[src/rtl/apb_master_bridge.sv]
`timescale 1ns/1ps
// apb_master_bridge
//
// Turns a valid/ready request channel into APB3 SETUP/ACCESS transfers and
// returns the read data and the error status on a valid/ready response
// channel. At most one transfer is in flight. A new request is refused while
// a response is waiting to be taken. An optional PREADY wait-state timeout
// aborts an ACCESS phase that a slave never completes.
//
// Ports
//   pclk, rst                 clock; synchronous active-high reset
//   req_valid/req_ready       request handshake (req_ready is combinational)
//   req_write/addr/wdata      request fields
//   rsp_valid/rsp_ready       response handshake
//   rsp_rdata/err/timeout     response fields, held until taken
//   psel..pwdata              APB requester outputs
//   prdata/pready/pslverr     APB completer inputs
//
// Parameters
//   ADDR_WIDTH, DATA_WIDTH    bus widths
//   TIMEOUT                   maximum ACCESS cycles before abort; 0 = wait forever

module apb_master_bridge #(
  parameter int unsigned ADDR_WIDTH = 8,
  parameter int unsigned DATA_WIDTH = 32,
  parameter int unsigned TIMEOUT    = 16
) (
  input  logic                  pclk,
  input  logic                  rst,
  // request channel
  input  logic                  req_valid,
  output logic                  req_ready,
  input  logic                  req_write,
  input  logic [ADDR_WIDTH-1:0] req_addr,
  input  logic [DATA_WIDTH-1:0] req_wdata,
  // response channel
  output logic                  rsp_valid,
  input  logic                  rsp_ready,
  output logic [DATA_WIDTH-1:0] rsp_rdata,
  output logic                  rsp_err,
  output logic                  rsp_timeout,
  // APB bus
  output logic                  psel,
  output logic                  penable,
  output logic                  pwrite,
  output logic [ADDR_WIDTH-1:0] paddr,
  output logic [DATA_WIDTH-1:0] pwdata,
  input  logic [DATA_WIDTH-1:0] prdata,
  input  logic                  pready,
  input  logic                  pslverr
);

  localparam int unsigned CntW = (TIMEOUT > 0) ? $clog2(TIMEOUT + 1) : 1;
  localparam bit TimeoutEn = (TIMEOUT != 0);
  // Count value seen on the last permitted ACCESS cycle.
  localparam logic [CntW-1:0] CntLast = CntW'((TIMEOUT > 0) ? (TIMEOUT - 1) : 0);

  localparam logic [1:0] StIdle   = 2'd0;
  localparam logic [1:0] StSetup  = 2'd1;
  localparam logic [1:0] StAccess = 2'd2;

  logic [1:0]            state_q, state_d;
  logic [CntW-1:0]       cnt_q, cnt_d;
  logic                  psel_q, psel_d;
  logic                  penable_q, penable_d;
  logic                  pwrite_q, pwrite_d;
  logic [ADDR_WIDTH-1:0] paddr_q, paddr_d;
  logic [DATA_WIDTH-1:0] pwdata_q, pwdata_d;
  logic                  rsp_valid_q, rsp_valid_d;
  logic [DATA_WIDTH-1:0] rsp_rdata_q, rsp_rdata_d;
  logic                  rsp_err_q, rsp_err_d;
  logic                  rsp_timeout_q, rsp_timeout_d;

  // Only accept when idle and the previous response has been consumed.
  assign req_ready = !rst && (state_q == StIdle) && !rsp_valid_q;

  always_comb begin
    state_d       = state_q;
    cnt_d         = cnt_q;
    psel_d        = psel_q;
    penable_d     = penable_q;
    pwrite_d      = pwrite_q;
    paddr_d       = paddr_q;
    pwdata_d      = pwdata_q;
    rsp_valid_d   = rsp_valid_q;
    rsp_rdata_d   = rsp_rdata_q;
    rsp_err_d     = rsp_err_q;
    rsp_timeout_d = rsp_timeout_q;

    // Response fields stay as they are; only the valid flag drops.
    if (rsp_valid_q && rsp_ready) begin
      rsp_valid_d = 1'b0;
    end

    case (state_q)
      StIdle: begin
        if (req_valid && req_ready) begin
          state_d   = StSetup;
          psel_d    = 1'b1;
          penable_d = 1'b0;
          paddr_d   = req_addr;
          pwrite_d  = req_write;
          pwdata_d  = req_write ? req_wdata : '0;
        end
      end

      StSetup: begin
        state_d   = StAccess;
        penable_d = 1'b1;
        cnt_d     = '0;
      end

      StAccess: begin
        if (pready) begin
          state_d       = StIdle;
          psel_d        = 1'b0;
          penable_d     = 1'b0;
          rsp_valid_d   = 1'b1;
          rsp_err_d     = pslverr;
          rsp_timeout_d = 1'b0;
          rsp_rdata_d   = pwrite_q ? '0 : prdata;
        end else if (TimeoutEn && (cnt_q == CntLast)) begin
          state_d       = StIdle;
          psel_d        = 1'b0;
          penable_d     = 1'b0;
          rsp_valid_d   = 1'b1;
          rsp_err_d     = 1'b1;
          rsp_timeout_d = 1'b1;
          rsp_rdata_d   = '0;
        end else if (cnt_q != {CntW{1'b1}}) begin
          // Saturate so an unlimited wait never wraps the count.
          cnt_d = cnt_q + 1'b1;
        end
      end

      default: begin
        state_d   = StIdle;
        psel_d    = 1'b0;
        penable_d = 1'b0;
      end
    endcase
  end

  always_ff @(posedge pclk) begin
    if (rst) begin
      state_q       <= StIdle;
      cnt_q         <= '0;
      psel_q        <= 1'b0;
      penable_q     <= 1'b0;
      pwrite_q      <= 1'b0;
      paddr_q       <= '0;
      pwdata_q      <= '0;
      rsp_valid_q   <= 1'b0;
      rsp_rdata_q   <= '0;
      rsp_err_q     <= 1'b0;
      rsp_timeout_q <= 1'b0;
    end else begin
      state_q       <= state_d;
      cnt_q         <= cnt_d;
      psel_q        <= psel_d;
      penable_q     <= penable_d;
      pwrite_q      <= pwrite_d;
      paddr_q       <= paddr_d;
      pwdata_q      <= pwdata_d;
      rsp_valid_q   <= rsp_valid_d;
      rsp_rdata_q   <= rsp_rdata_d;
      rsp_err_q     <= rsp_err_d;
      rsp_timeout_q <= rsp_timeout_d;
    end
  end

  assign psel        = psel_q;
  assign penable     = penable_q;
  assign pwrite      = pwrite_q;
  assign paddr       = paddr_q;
  assign pwdata      = pwdata_q;
  assign rsp_valid   = rsp_valid_q;
  assign rsp_rdata   = rsp_rdata_q;
  assign rsp_err     = rsp_err_q;
  assign rsp_timeout = rsp_timeout_q;

endmodule
[config.mk]
export PLATFORM = asap7
export DESIGN_NAME = apb_master_bridge
export DESIGN_NICKNAME = d
export VERILOG_FILES = /design/src/rtl/apb_master_bridge.sv
export SDC_FILE = /design/constraint.sdc
export NUM_CORES = 1
export LEC_CHECK = 0
export BUFFER_PORTS_ARGS = -buffer_cell BUFx2_ASAP7_75t_R
export CORE_MARGIN = 0.5
export CORE_UTILIZATION = 51
export CORNER = WC
export DETAILED_ROUTE_END_ITERATION = 8
export PLACE_DENSITY = 0.82
export SYNTH_ARGS = -nofsm -noshare
export SYNTH_HDL_FRONTEND = slang
export SYNTH_SLANG_ARGS = --single-unit
[constraint.sdc]
# times in ps, capacitances in fF
create_clock -name pclk -period 510 [get_ports pclk]
set_clock_uncertainty 15 [all_clocks]
set_input_delay 51 -clock pclk [delete_from_list [all_inputs] [get_ports pclk]]
set_output_delay 51 -clock pclk [all_outputs]
set_load 5 [all_outputs]
-- Word level (Yosys, flattened, before mapping)
Cells that the tools add are included.
- flip-flop bits (word level): 85
- bits in latches: 0
- bits in writable memories: 0
- memory bits (read-only): 0
- bits of input ports: 79
- memories kept: 0
- $add $sub $neg: 1
- multipliers: 0
- div/mod/pow operators: 0
- magnitude comparators: 0
- eq/ne operators: 9
- shifts and indexed selects: 0
- muxes and demuxes: 25
- bitwise gates (word level): 1
- reduce and logical (&&, ||, !) cells: 14
- operator list (operator ; count):
    $mux 32 ; 4
    $mux 5 ; 3
    $mux 1 ; 11
    $pmux 5 s2 ; 1
    $mux 2 ; 3
    $ne 2x2->1 const B ; 3
    $pmux 1 s3 ; 2
    $pmux 2 s3 ; 1
    $reduce_and 2->1 ; 3
    $add 5x1->5 const B ; 1
    $eq 5x4->1 const B ; 1
    $ne 5x5->1 const B ; 1
    $logic_and 1x1->1 ; 4
    $reduce_and 4->1 ; 1
    $reduce_bool 2->1 ; 2
    $ne 3x3->1 const B ; 1
    $reduce_and 3->1 ; 1
    $eq 2x1->1 const B ; 1
    $eq 2x2->1 const B ; 1
    $logic_not 1->1 ; 2
    $logic_not 2->1 ; 1
    $ne 2x1->1 const B ; 1
    $not 1->1 ; 1

-- Depth between registers and ports, before layout
Gate-level depths: netlist of the first run.
- word-level depth: 6
- gate-level depth with buffers: 7
- mapped depth without buffers: 5

-- Worst setup path before layout of the first run
No wires, ideal clock.
- path type: flip-flop to flip-flop
- start: register cnt_q[0]
- end: register rsp_valid_q, in the netlist rsp_valid
- setup time: 28.3 ps
- data arrival time: 374.7 ps
- data required time: 466.7 ps
- slack: 92.0 ps
- stages on the path, launching flop included: 6
- buffers on the path: 1
- path through: DFFHQNx1 -> OR4x1 -> OR4x1 -> NAND2x2 -> BUFx3 -> OA21x2
- longest elaborated chain between the ends: 4
- ends and longest elaborated chain (element ; line ; source):
    from (decl) ; 63 ; logic [CntW-1:0] cnt_q, cnt_d;
    from (signal assigned) ; 159 ; cnt_q <= cnt_d;
    $eq 5x4->1 ; 122 ; end else if (TimeoutEn && (cnt_q == CntLast)) begin
    $mux 1 ; 122 ;
    $mux 1 ; 114 ; if (pready) begin
    $mux 1 ; 95 ; case (state_q)
    to (signal assigned) ; 165 ; rsp_valid_q <= rsp_valid_d;
    to (decl) ; 69 ; logic rsp_valid_q, rsp_valid_d;
Every way passes these cells.
A chain may end at the register's enable or synchronous reset.

-- Worst setup path in the final report of the first run
- start: register state_q[0]
- end: register pwdata_q[1], in the netlist pwdata[1]
- longest elaborated chain between the ends: 5
- ends and longest elaborated chain (element ; line ; source):
    from (decl) ; 62 ; logic [1:0] state_q, state_d;
    from (signal assigned) ; 146 ; state_q <= StIdle;
    from (signal assigned) ; 158 ; state_q <= state_d;
    $logic_not 2->1 (*) ; 75, 95 ;
    $logic_and 1x1->1 (2 in a row) ; 75 ; assign req_ready = !rst && (state_q == StIdle) && !rsp_valid_q;
    $logic_and 1x1->1 ; 97 ; if (req_valid && req_ready) begin
    $reduce_and 2->1 (no source line) (*) ; n/a ;
    to (signal assigned) ; 164 ; pwdata_q <= pwdata_d;
    to (decl) ; 68 ; logic [DATA_WIDTH-1:0] pwdata_q, pwdata_d;
Mark *: on every way between the ends. The rest lies on a longest branch, timed or not.

==> flow_summary.yaml, run 1 <==
status:
  status: "finished clean"
worst_setup_path:
  crit_fanout: 43
  r2r-end: "pwdata[1]"
  start_kind: "flop"
  cp-end-kind: "flop"
  required_ps: 570
  r2r_slack_ps: 37
  crit_type: "flop to flop"
  cp.arrival_ps: 533
  rr_startpoint: "state_q[0]"
  rr_worst_depth: 5
routing:
  vias_per_cell: 6.27
  dr_wl_m3_um: 591
  final_antenna_net_count: 0
  top_layer: "M5"
  wl_per_cell_um: 1.61
  wl_um: 1210
  routed-wl-m4_um: 122
  vias: 4693
  drt-m2-wl_um: 423
  drt_iter0_drc: 123
  drt_pre_antenna_iters: 2
  drc: 0
synth:
  postSynthAreaPerCell_sq_um: 0.120
  syn_nets: 545
  ys_top_cells_by_count: "INVx1, DFFHQNx1, AND2x2, OA21x2, AND3x1"
  syn_inst: 466
  yosysMostFrequentCell: "INVx1"
  synth.largest_area_cell: "DFFHQNx1"
  yosysTopAreaCellShare: 0.438
  ys_types: 25
  async_reset_ff_frac: 0
  syn-cell-area_sq_um: 56.0
  synth_seq_cells: 84
  synth.yosys.seq_area_share: 0.438
  synthTopCellsByArea: "DFFHQNx1, AND2x2, OA21x2"
  synthFlopType: "DFFHQNx1"
  yosysWarnings: 1
timing:
  slew_headroom: 0.423
  tns_ps: 0
  tightestPinTransition_ps: 185
  final-max-slew-violation-count: 0
  hold_violations: 0
  setup_slack_ps: 36.9
  period_share: 0.928
  rsz0062_at_grt: "false"
  clock.fmax_mhz: 2110
  finalSetupViolCount: 0
  finalCriticalPeriod_ps: 473
cts:
  cts_root_buf: "BUFx2"
  clkTransAtPathRegs_ps: 60
  cts_buffers: 9
  post-cts-setup-buffer-count: 0
  cts.path.max_buffers: 2
  cts_tree: "done"
  clock_latency_ps: 98
  htree_num_levels: 3
  cts_resized: 0
  cts.sinks: 84
floorplan:
  core_area_sq_um: 107
  ios: 158
  std_cell_rows: 38
  die_width_um: 11.5
  start_util: 0.523
  fp.dieArea_sq_um: 132
  die_y_um: 11.5
global_route:
  overflow: 0
  track_usage: 0.114
  grt_max_degree: 44
  grt_pass1_wl_um: 2000
  grt_pass1_vias: 4583
layout:
  seq_area_sq_um: 24.5
  final_area_sq_um: 72.8
  multi_input_area_sq_um: 23.5
  layout-drive-gt1-share: 0.570
  n_antenna_cell: 0
  fin_cells: 748
  fillCellCount: 527
  area_growth_pct: 30.0
  nets: 748
power_and_ir_drop:
  leakagePower_nw: 1050
  pwr-share-comb: 0.188
  internal_power_uw: 213
  p_switching_uw: 76.9
  power_density_nw_per_um2: 4000
  pwr-share-clk: 0.261
  seq_power_share: 0.551
  ir_drop_mv: 2.15
  power_uw: 291
  swShare: 0.264
place:
  port-buffer-count: 157
  place_worst_setup_slack_ps: 55.6
  placed_cells: 663
  dpl_cell_area_sq_um: 66.3
  hpwl_um: 804
  gp_congestion: 0.574
min_path:
  worstHoldEndpoint: "pwdata[25]"
  hold_path_class: "input pin to flop"
  worstHoldStart: "req_wdata[25]"
  hold_depth: 4
run:
  maxCapViolations: 0
-- timing repair --
| item | in CTS | in global routing |
|---|---|---|
| hold endpoints to repair | 70 | 1 |
| hold buffers | 70 | 1 |
| setup endpoints to repair | 0 | 0 |
-- kinds of logic after synthesis --
logic type      count (synthesis)  synth area share
compound gates                 89             0.158
buf+inv                       133             0.143
flops                          84             0.438
simple gates                  160             0.262
-- flip-flops by register name, summed over array words and instances (netlist names) --
signal       count
cnt_q            5
rsp_timeout      1
state_q          1
paddr            8
rsp_valid        1
rsp_rdata       32
rsp_err          1
pwdata          32
penable          1
psel             1
pwrite           1
-- worst max-delay path by stage --
stage	end	start	cells past startpoint
3_3_place_gp	rsp_rdata[21]	cnt_q[0]	5
5_1_grt	pwdata[11]	state_q[0]	5
4_1_cts	pwdata[5]	state_q[0]	5
2_1_floorplan	rsp_valid	cnt_q[0]	5
6_report	pwdata[1]	state_q[0]	5
3_5_place_dp	pwdata[5]	state_q[0]	5
-- stage by stage --
stage / hold WS (ps) / utilization
after detailed placement: 70.9 / 0.620
after global placement: 69.9 / 0.620
after global routing: 0.869 / 0.680
after floorplan: 27.3 / -
after CTS: 1.67 / 0.680
final: 11.6 / 0.680
-- worst max-delay path: stages (launching register included) --
cell and delay, ps:
DFFHQNx1 112, INVx1 48, OR5x2 100, INVx3 77, AND3x1 59, OA21x2 34
-- per-layer routing --
metal  vias to the layer above  track usage
M3                         322        0.230
M4                         106       0.0455
M7                           -            0
M6                           0            0
M5                           0       0.0464
M1                        1892            -
M2                        2373        0.234
-- layout make-up --
type / count / share of cell area
multi-input cells: 249 / 0.323
flip-flops and latches: 84 / 0.337
clock buffers: 13 / 0.0160
repair buffers: 237 / 0.238
well taps: 76 / 0.0305
inverters: 88 / 0.0545
clock inverters: 1 / 0.00100
-- layout by cell type (no fill, tap or decap) --
| cell type | Yosys | final |
|---|---|---|
| AND2x2 | 67 | 67 |
| AND3x1 | 36 | 36 |
| AND4x1 | 34 | 34 |
| AND5x1 | 1 | 1 |
| AO21x1 | 34 | 34 |
| AO21x2 | 1 | 1 |
| AOI21x1 | 3 | 3 |
| BUFx10 | 0 | 1 |
| BUFx2 | 28 | 246 |
| BUFx4f | 0 | 2 |
| BUFx6f | 6 | 1 |
| DFFHQNx1 | 84 | 84 |
| INVx1 | 86 | 85 |
| INVx3 | 1 | 3 |
| INVx5 | 1 | 1 |
| NAND2x1 | 2 | 2 |
| NAND2x2 | 1 | 1 |
| NOR2x1 | 3 | 3 |
| OA211x2 | 12 | 12 |
| OA21x2 | 38 | 38 |
| OAI21x1 | 1 | 1 |
| OR2x2 | 9 | 9 |
| OR3x1 | 3 | 3 |
| OR4x1 | 3 | 3 |
| OR5x2 | 1 | 1 |
-- power groups by stage --
| stage | combinational [mW] | sequential, mW | clock (mW) |
|---|---|---|---|
| after floorplan | 0.0364 | 0.167 | 0 |
| after global placement | 0.0469 | 0.167 | 0 |
| after detailed placement | 0.0472 | 0.167 | 0 |
| final | 0.0547 | 0.160 | 0.0760 |
| after CTS | 0.0544 | 0.160 | 0.0769 |
| after global routing | 0.0570 | 0.161 | 0.0808 |
(Power assumes the default switching activity.)
==> run 2, diff against run 1 <==
--- a/config.mk
+++ b/config.mk
@@ -11,6 +11,7 @@
 export CORNER = WC
 export DETAILED_ROUTE_END_ITERATION = 8
 export PLACE_DENSITY = 0.82
+export REMOVE_ABC_BUFFERS = 1
 export SYNTH_ARGS = -nofsm -noshare
 export SYNTH_HDL_FRONTEND = slang
 export SYNTH_SLANG_ARGS = --single-unit
==> run 2 against run 1 <==
  * First-iteration DRC count up 20%
  * Register-to-register slack barely moved
  * Count of clock-buffer cells in the layout increased by 2
  * Wire length fell by 0.58%
  * Global-route usage shrank 0.21 points
  * Largest power group unchanged
  * Sequential power about the same
  * Critical endpoint is now pwdata[29]
  * Via count grew 2.0%
  * Clock power grew 29%
  * Core utilization is 1.2 points higher
  * Setup slack better by 0.63 ps
  * Critical path depth did not move
==> flow_summary.yaml, run 2 (synthesized netlist as in run 1, its figures left out) <==
cts:
  clkTransAtPathRegs_ps: 61
  hold_buffers: 70
  clock_latency_ps: 96
  htree_num_levels: 3
  cts_tree: "done"
  post-cts-setup-buffer-count: 0
  cts.sinks: 84
  cts_root_buf: "BUFx2"
  cts.path.max_buffers: 2
  cts_buffers: 9
  cts_resized: 0
routing:
  vias_per_cell: 6.32
  drt_iter0_drc: 147
  drt_pre_antenna_iters: 3
  dr_wl_m3_um: 595
  wl_um: 1200
  wl_per_cell_um: 1.58
  drt-m2-wl_um: 414
  final_antenna_net_count: 0
  drc: 0
  vias: 4787
  routed-wl-m4_um: 114
status:
  status: "finished clean"
worst_setup_path:
  crit_type: "flop to flop"
  slowest_delay_ps: 112
  start_kind: "flop"
  r2r-end: "pwdata[29]"
  worst_path_max_delay_cell: "DFFHQNx1"
  crit_fanout: 43
  cp-end-kind: "flop"
  r2r_slack_ps: 37
  required_ps: 568
  path_cells: "INVx1 -> OR5x2 -> INVx3 -> AND3x1 -> OA21x2"
  rr_startpoint: "state_q[0]"
  cp.arrival_ps: 531
  rr_worst_depth: 5
power_and_ir_drop:
  power_density_nw_per_um2: 4250
  power_uw: 314
  leakagePower_nw: 1080
  ir_drop_mv: 2.19
timing:
  tns_ps: 0
  rsz0062_at_grt: "false"
  hold_violations: 0
  period_share: 0.926
  slew_headroom: 0.179
  finalCriticalPeriod_ps: 473
  tightestPinTransition_ps: 263
  finalSetupViolCount: 0
  final-max-slew-violation-count: 0
  clock.fmax_mhz: 2120
layout:
  final_cell_mix: "BUFx2, INVx1, DFFHQNx1"
  fillCellCount: 541
  layout-drive-gt1-share: 0.576
  final_common_cell: "BUFx2"
  n_antenna_cell: 0
  nets: 756
  area_growth_pct: 32.2
floorplan:
  fp.dieArea_sq_um: 132
  start_util: 0.523
  std_cell_rows: 38
  core_area_sq_um: 107
  die_y_um: 11.5
  ios: 158
  die_width_um: 11.5
place:
  hpwl_um: 758
  gp_congestion: 0.573
  port-buffer-count: 157
min_path:
  hold_path_class: "input pin to flop"
  hold_depth: 4
  worstHoldStart: "req_wdata[11]"
  worstHoldEndpoint: "pwdata[11]"
global_route:
  grt_max_degree: 83
  overflow: 0
  grt_pass1_wl_um: 1960
  grt_pass1_vias: 4707
  track_usage: 0.112
run:
  maxCapViolations: 0
[run 2: changes by cell type in the layout (fill, tap and decap cells not counted)]
cell and change:
BUFx4f -2, BUFx5 +1, BUFx2 +5, BUFx3 +2, BUFx10 +4
[run 2: how the worst max path moves through the flow]
stage / startpoint / endpoint / slack [ps]
6_report: state_q[0] / pwdata[29] / 37
4_1_cts: state_q[0] / pwdata[13] / 50
2_1_floorplan: rst / rsp_rdata[21] / -160
3_5_place_dp: state_q[0] / paddr[5] / 59
5_1_grt: penable / rsp_err / 32
3_3_place_gp: penable / rsp_err / 66
[run 2: layout make-up]
| class | count | area [sq um] | share of cell area |
|---|---|---|---|
| clock inverter | 1 | 0.0729 | 0.000985 |
| tap | 76 | 2.22 | 0.0300 |
| sequential | 84 | 24.5 | 0.331 |
| timing repair buffer | 245 | 18.0 | 0.243 |
| inverter | 88 | 3.97 | 0.0536 |
| multi-input combinational | 249 | 23.5 | 0.317 |
| clock buffer | 15 | 1.75 | 0.0236 |
[run 2: per-layer routing]
metal,share of wire,GRT usage,vias up
M1,-,-,1910
M2,0.35,0.225,2393
M3,0.50,0.234,358
M4,0.095,0.0373,126
M5,0.062,0.0476,0
M6,0,0,0
M7,0,0,-
[run 2: per-stage QoR]
step | worst slack, ps | cells | hold slack (ps) | util | area [sq um]
after detailed placement | 58.5 | 662 | 71.1 | 0.620 | 66.3
after global placement | 66.3 | 662 | 71.7 | 0.620 | 66.3
after CTS | 50.1 | 748 | 0.241 | 0.685 | 73.3
after global routing | 32.1 | 758 | 0.142 | 0.692 | 74.0
final | 37.5 | 758 | 11.5 | 0.692 | 74.0
after floorplan | -160 | 421 | 27.3 | - | 51.9
[run 2: worst max-delay path: cells and delay by family (launching register included)]
family / cells / cell delay (ps)
AND/OR/NAND/NOR: 2 / 154
buffers and inverters: 2 / 119
AO/OA/AOI/OAI: 1 / 33
flip-flops: 1 / 112
[run 2: where the power goes]
part / total (mW) / switching (mW) / internal, mW
Combinational: 0.0555 / 0.0274 / 0.0273
Clock: 0.0981 / 0.0498 / 0.0483
Sequential: 0.161 / 0.00156 / 0.159
Total: 0.314 / 0.0787 / 0.234
==> run 3, diff against run 2 <==
--- a/config.mk
+++ b/config.mk
@@ -6,11 +6,13 @@
 export NUM_CORES = 1
 export LEC_CHECK = 0
 export BUFFER_PORTS_ARGS = -buffer_cell BUFx2_ASAP7_75t_R
+export CELL_PAD_IN_SITES_DETAIL_PLACEMENT = 0
+export CELL_PAD_IN_SITES_GLOBAL_PLACEMENT = 2
 export CORE_MARGIN = 0.5
-export CORE_UTILIZATION = 51
+export CORE_UTILIZATION = 30
 export CORNER = WC
 export DETAILED_ROUTE_END_ITERATION = 8
-export PLACE_DENSITY = 0.82
+export PLACE_DENSITY_LB_ADDON = 0.1
 export REMOVE_ABC_BUFFERS = 1
 export SYNTH_ARGS = -nofsm -noshare
 export SYNTH_HDL_FRONTEND = slang
==> run 3 against run 2 <==
  * Maximum frequency rose by 2.6%
  * Via count fell by 5.6%
  * Clock power fell by 17%
  * First-iteration DRC count fell by 62%
  * Register-to-register slack improved by 12 ps
  * Power fell by 5.2%
  * Final cell count rose by 2.1%
  * Core utilization fell by 29 points
  * Flip-flop and latch count did not move
  * Final area fell by 0.24%
  * Critical path depth did not move
  * Wire length rose by 6.7%
  * Largest power group unchanged
==> flow_summary.yaml, run 3 (synthesized netlist as in run 1, its figures left out) <==
place:
  gp_congestion: 0.537
  dpl_cell_area_sq_um: 67.4
  place_worst_setup_slack_ps: 57.8
  hpwl_um: 855
  port-buffer-count: 157
global_route:
  grt_pass1_wl_um: 2000
  grt_max_degree: 83
  track_usage: 0.0741
  overflow: 0
  grt_pass1_vias: 4469
layout:
  final_area_sq_um: 73.8
  final_common_cell: "BUFx2"
  area_growth_pct: 31.9
  nets: 749
  layout-drive-gt1-share: 0.571
  final_cell_mix: "BUFx2, INVx1, DFFHQNx1"
  n_antenna_cell: 0
worst_setup_path:
  rr_startpoint: "cnt_q[0]"
  crit_family: "simple AND/OR/NAND/NOR gates"
  required_ps: 583
  cp.arrival_ps: 534
  crit_top_cell: "OR4x1"
  start_kind: "flop"
  path_cells: "OR4x1 -> OR4x1 -> BUFx2 -> AND4x1 -> AO21x1"
  crit_type: "flop to flop"
  crit_fanout: 32
  crit_buf_inv: 1
  cp-end-kind: "flop"
  slowest_delay_ps: 105
  cp-startpoint: "cnt_q[0]"
  worst_path_max_delay_cell: "DFFHQNx1"
floorplan:
  start_util: 0.305
  core_area_sq_um: 184
  die_y_um: 14.7
  fp.dieArea_sq_um: 215
  std_cell_rows: 50
  die_width_um: 14.7
  ios: 158
routing:
  vias: 4518
  dr_wl_m3_um: 581
  final_antenna_net_count: 0
  wl_um: 1280
  drt_pre_antenna_iters: 2
  drt_iter0_drc: 56
  wl_per_cell_um: 1.65
  drt-m2-wl_um: 531
  vias_per_cell: 5.84
  drc: 0
  routed-wl-m4_um: 107
power_and_ir_drop:
  power_uw: 298
  leakagePower_nw: 1060
  power_density_nw_per_um2: 4040
  ir_drop_mv: 1.38
cts:
  htree_num_levels: 3
  cts.sinks: 84
  cts_root_buf: "BUFx4"
  clock_latency_ps: 92
  cts_tree: "done"
  clkTransAtPathRegs_ps: 35
  cts_resized: 0
  cts_buffers: 9
  cts.path.max_buffers: 2
  post-cts-setup-buffer-count: 0
  hold_buffers: 68
timing:
  hold_violations: 0
  final-max-slew-violation-count: 0
  clock.fmax_mhz: 2170
  finalSetupViolCount: 0
  setup_slack_ps: 49.3
  slew_headroom: 0.420
  rsz0062_at_grt: "false"
  period_share: 0.903
  tightestPinTransition_ps: 185
  finalCriticalPeriod_ps: 461
run:
  maxCapViolations: 0
min_path:
  worstHoldStart: "pready"
  hold_path_class: "input pin to flop"
status:
  status: "finished clean"
==> run 3: cell types whose count changed in the layout (fill, tap and decap cells not counted), sizes merged <==
cell | before | now
INV | 89 | 90
BUF | 260 | 251
==> run 3: power by group <==
group	total (mW)	switching [mW]	leakage (nW)	internal [mW]
clock network	0.0819	0.0498	20.7	0.0321
registers	0.161	0.00138	215	0.159
logic	0.0554	0.0274	826	0.0271
total	0.298	0.0786	1060	0.218
==> run 3: worst reg2reg max path, delay by kind of cell (launching register included) <==
kind                   cells  stage delay (ps)
buffers and inverters      1               91
AOI/OAI and AO/OA          1               33
DFF                        1              105
and+or+nand+nor            3              213
==> run 3: per-stage QoR <==
stage               std cells  hold WS [ps]  utilization  setup TNS [ps]
global placement          690          72.5        0.367               0
detailed placement        690          71.3        0.367               0
global route              774          4.74        0.402               0
floorplan                 421          27.3            -           -6440
CTS                       773         0.782        0.401               0
finish                    774          9.99        0.402               0
==> run 3: metal layers <==
layer  up-vias  GRT usage  share of wire
M2        2260      0.162           0.41
M4         106     0.0311          0.084
M5           0     0.0294          0.047
M1        1895          -              -
M3         257      0.141           0.45
M7           -          0              0
M6           0          0              0
==> run 3: path summary, 6_finish.rpt <==
| path | slack (ps) | cells past startpoint | to |
|---|---|---|---|
| worst max-delay path | 49 | 5 | rsp_rdata[24] |
| worst min-delay path | 10 | 4 | cnt_q[0] |
| worst max register to register | 49 | 5 | rsp_rdata[24] |
| worst min register to register | 84 | 2 | cnt_q[4] |
==> run 3: layout make-up <==
cell class | count | area [sq um]
Clock buffer | 13 | 1.21
Clock inverter | 2 | 0.146
Fill cell | 983 | 110
Inverter | 88 | 3.97
Multi-Input combinational cell | 249 | 23.5
Sequential cell | 84 | 24.5
Tap cell | 100 | 2.92
Timing Repair Buffer | 238 | 17.6
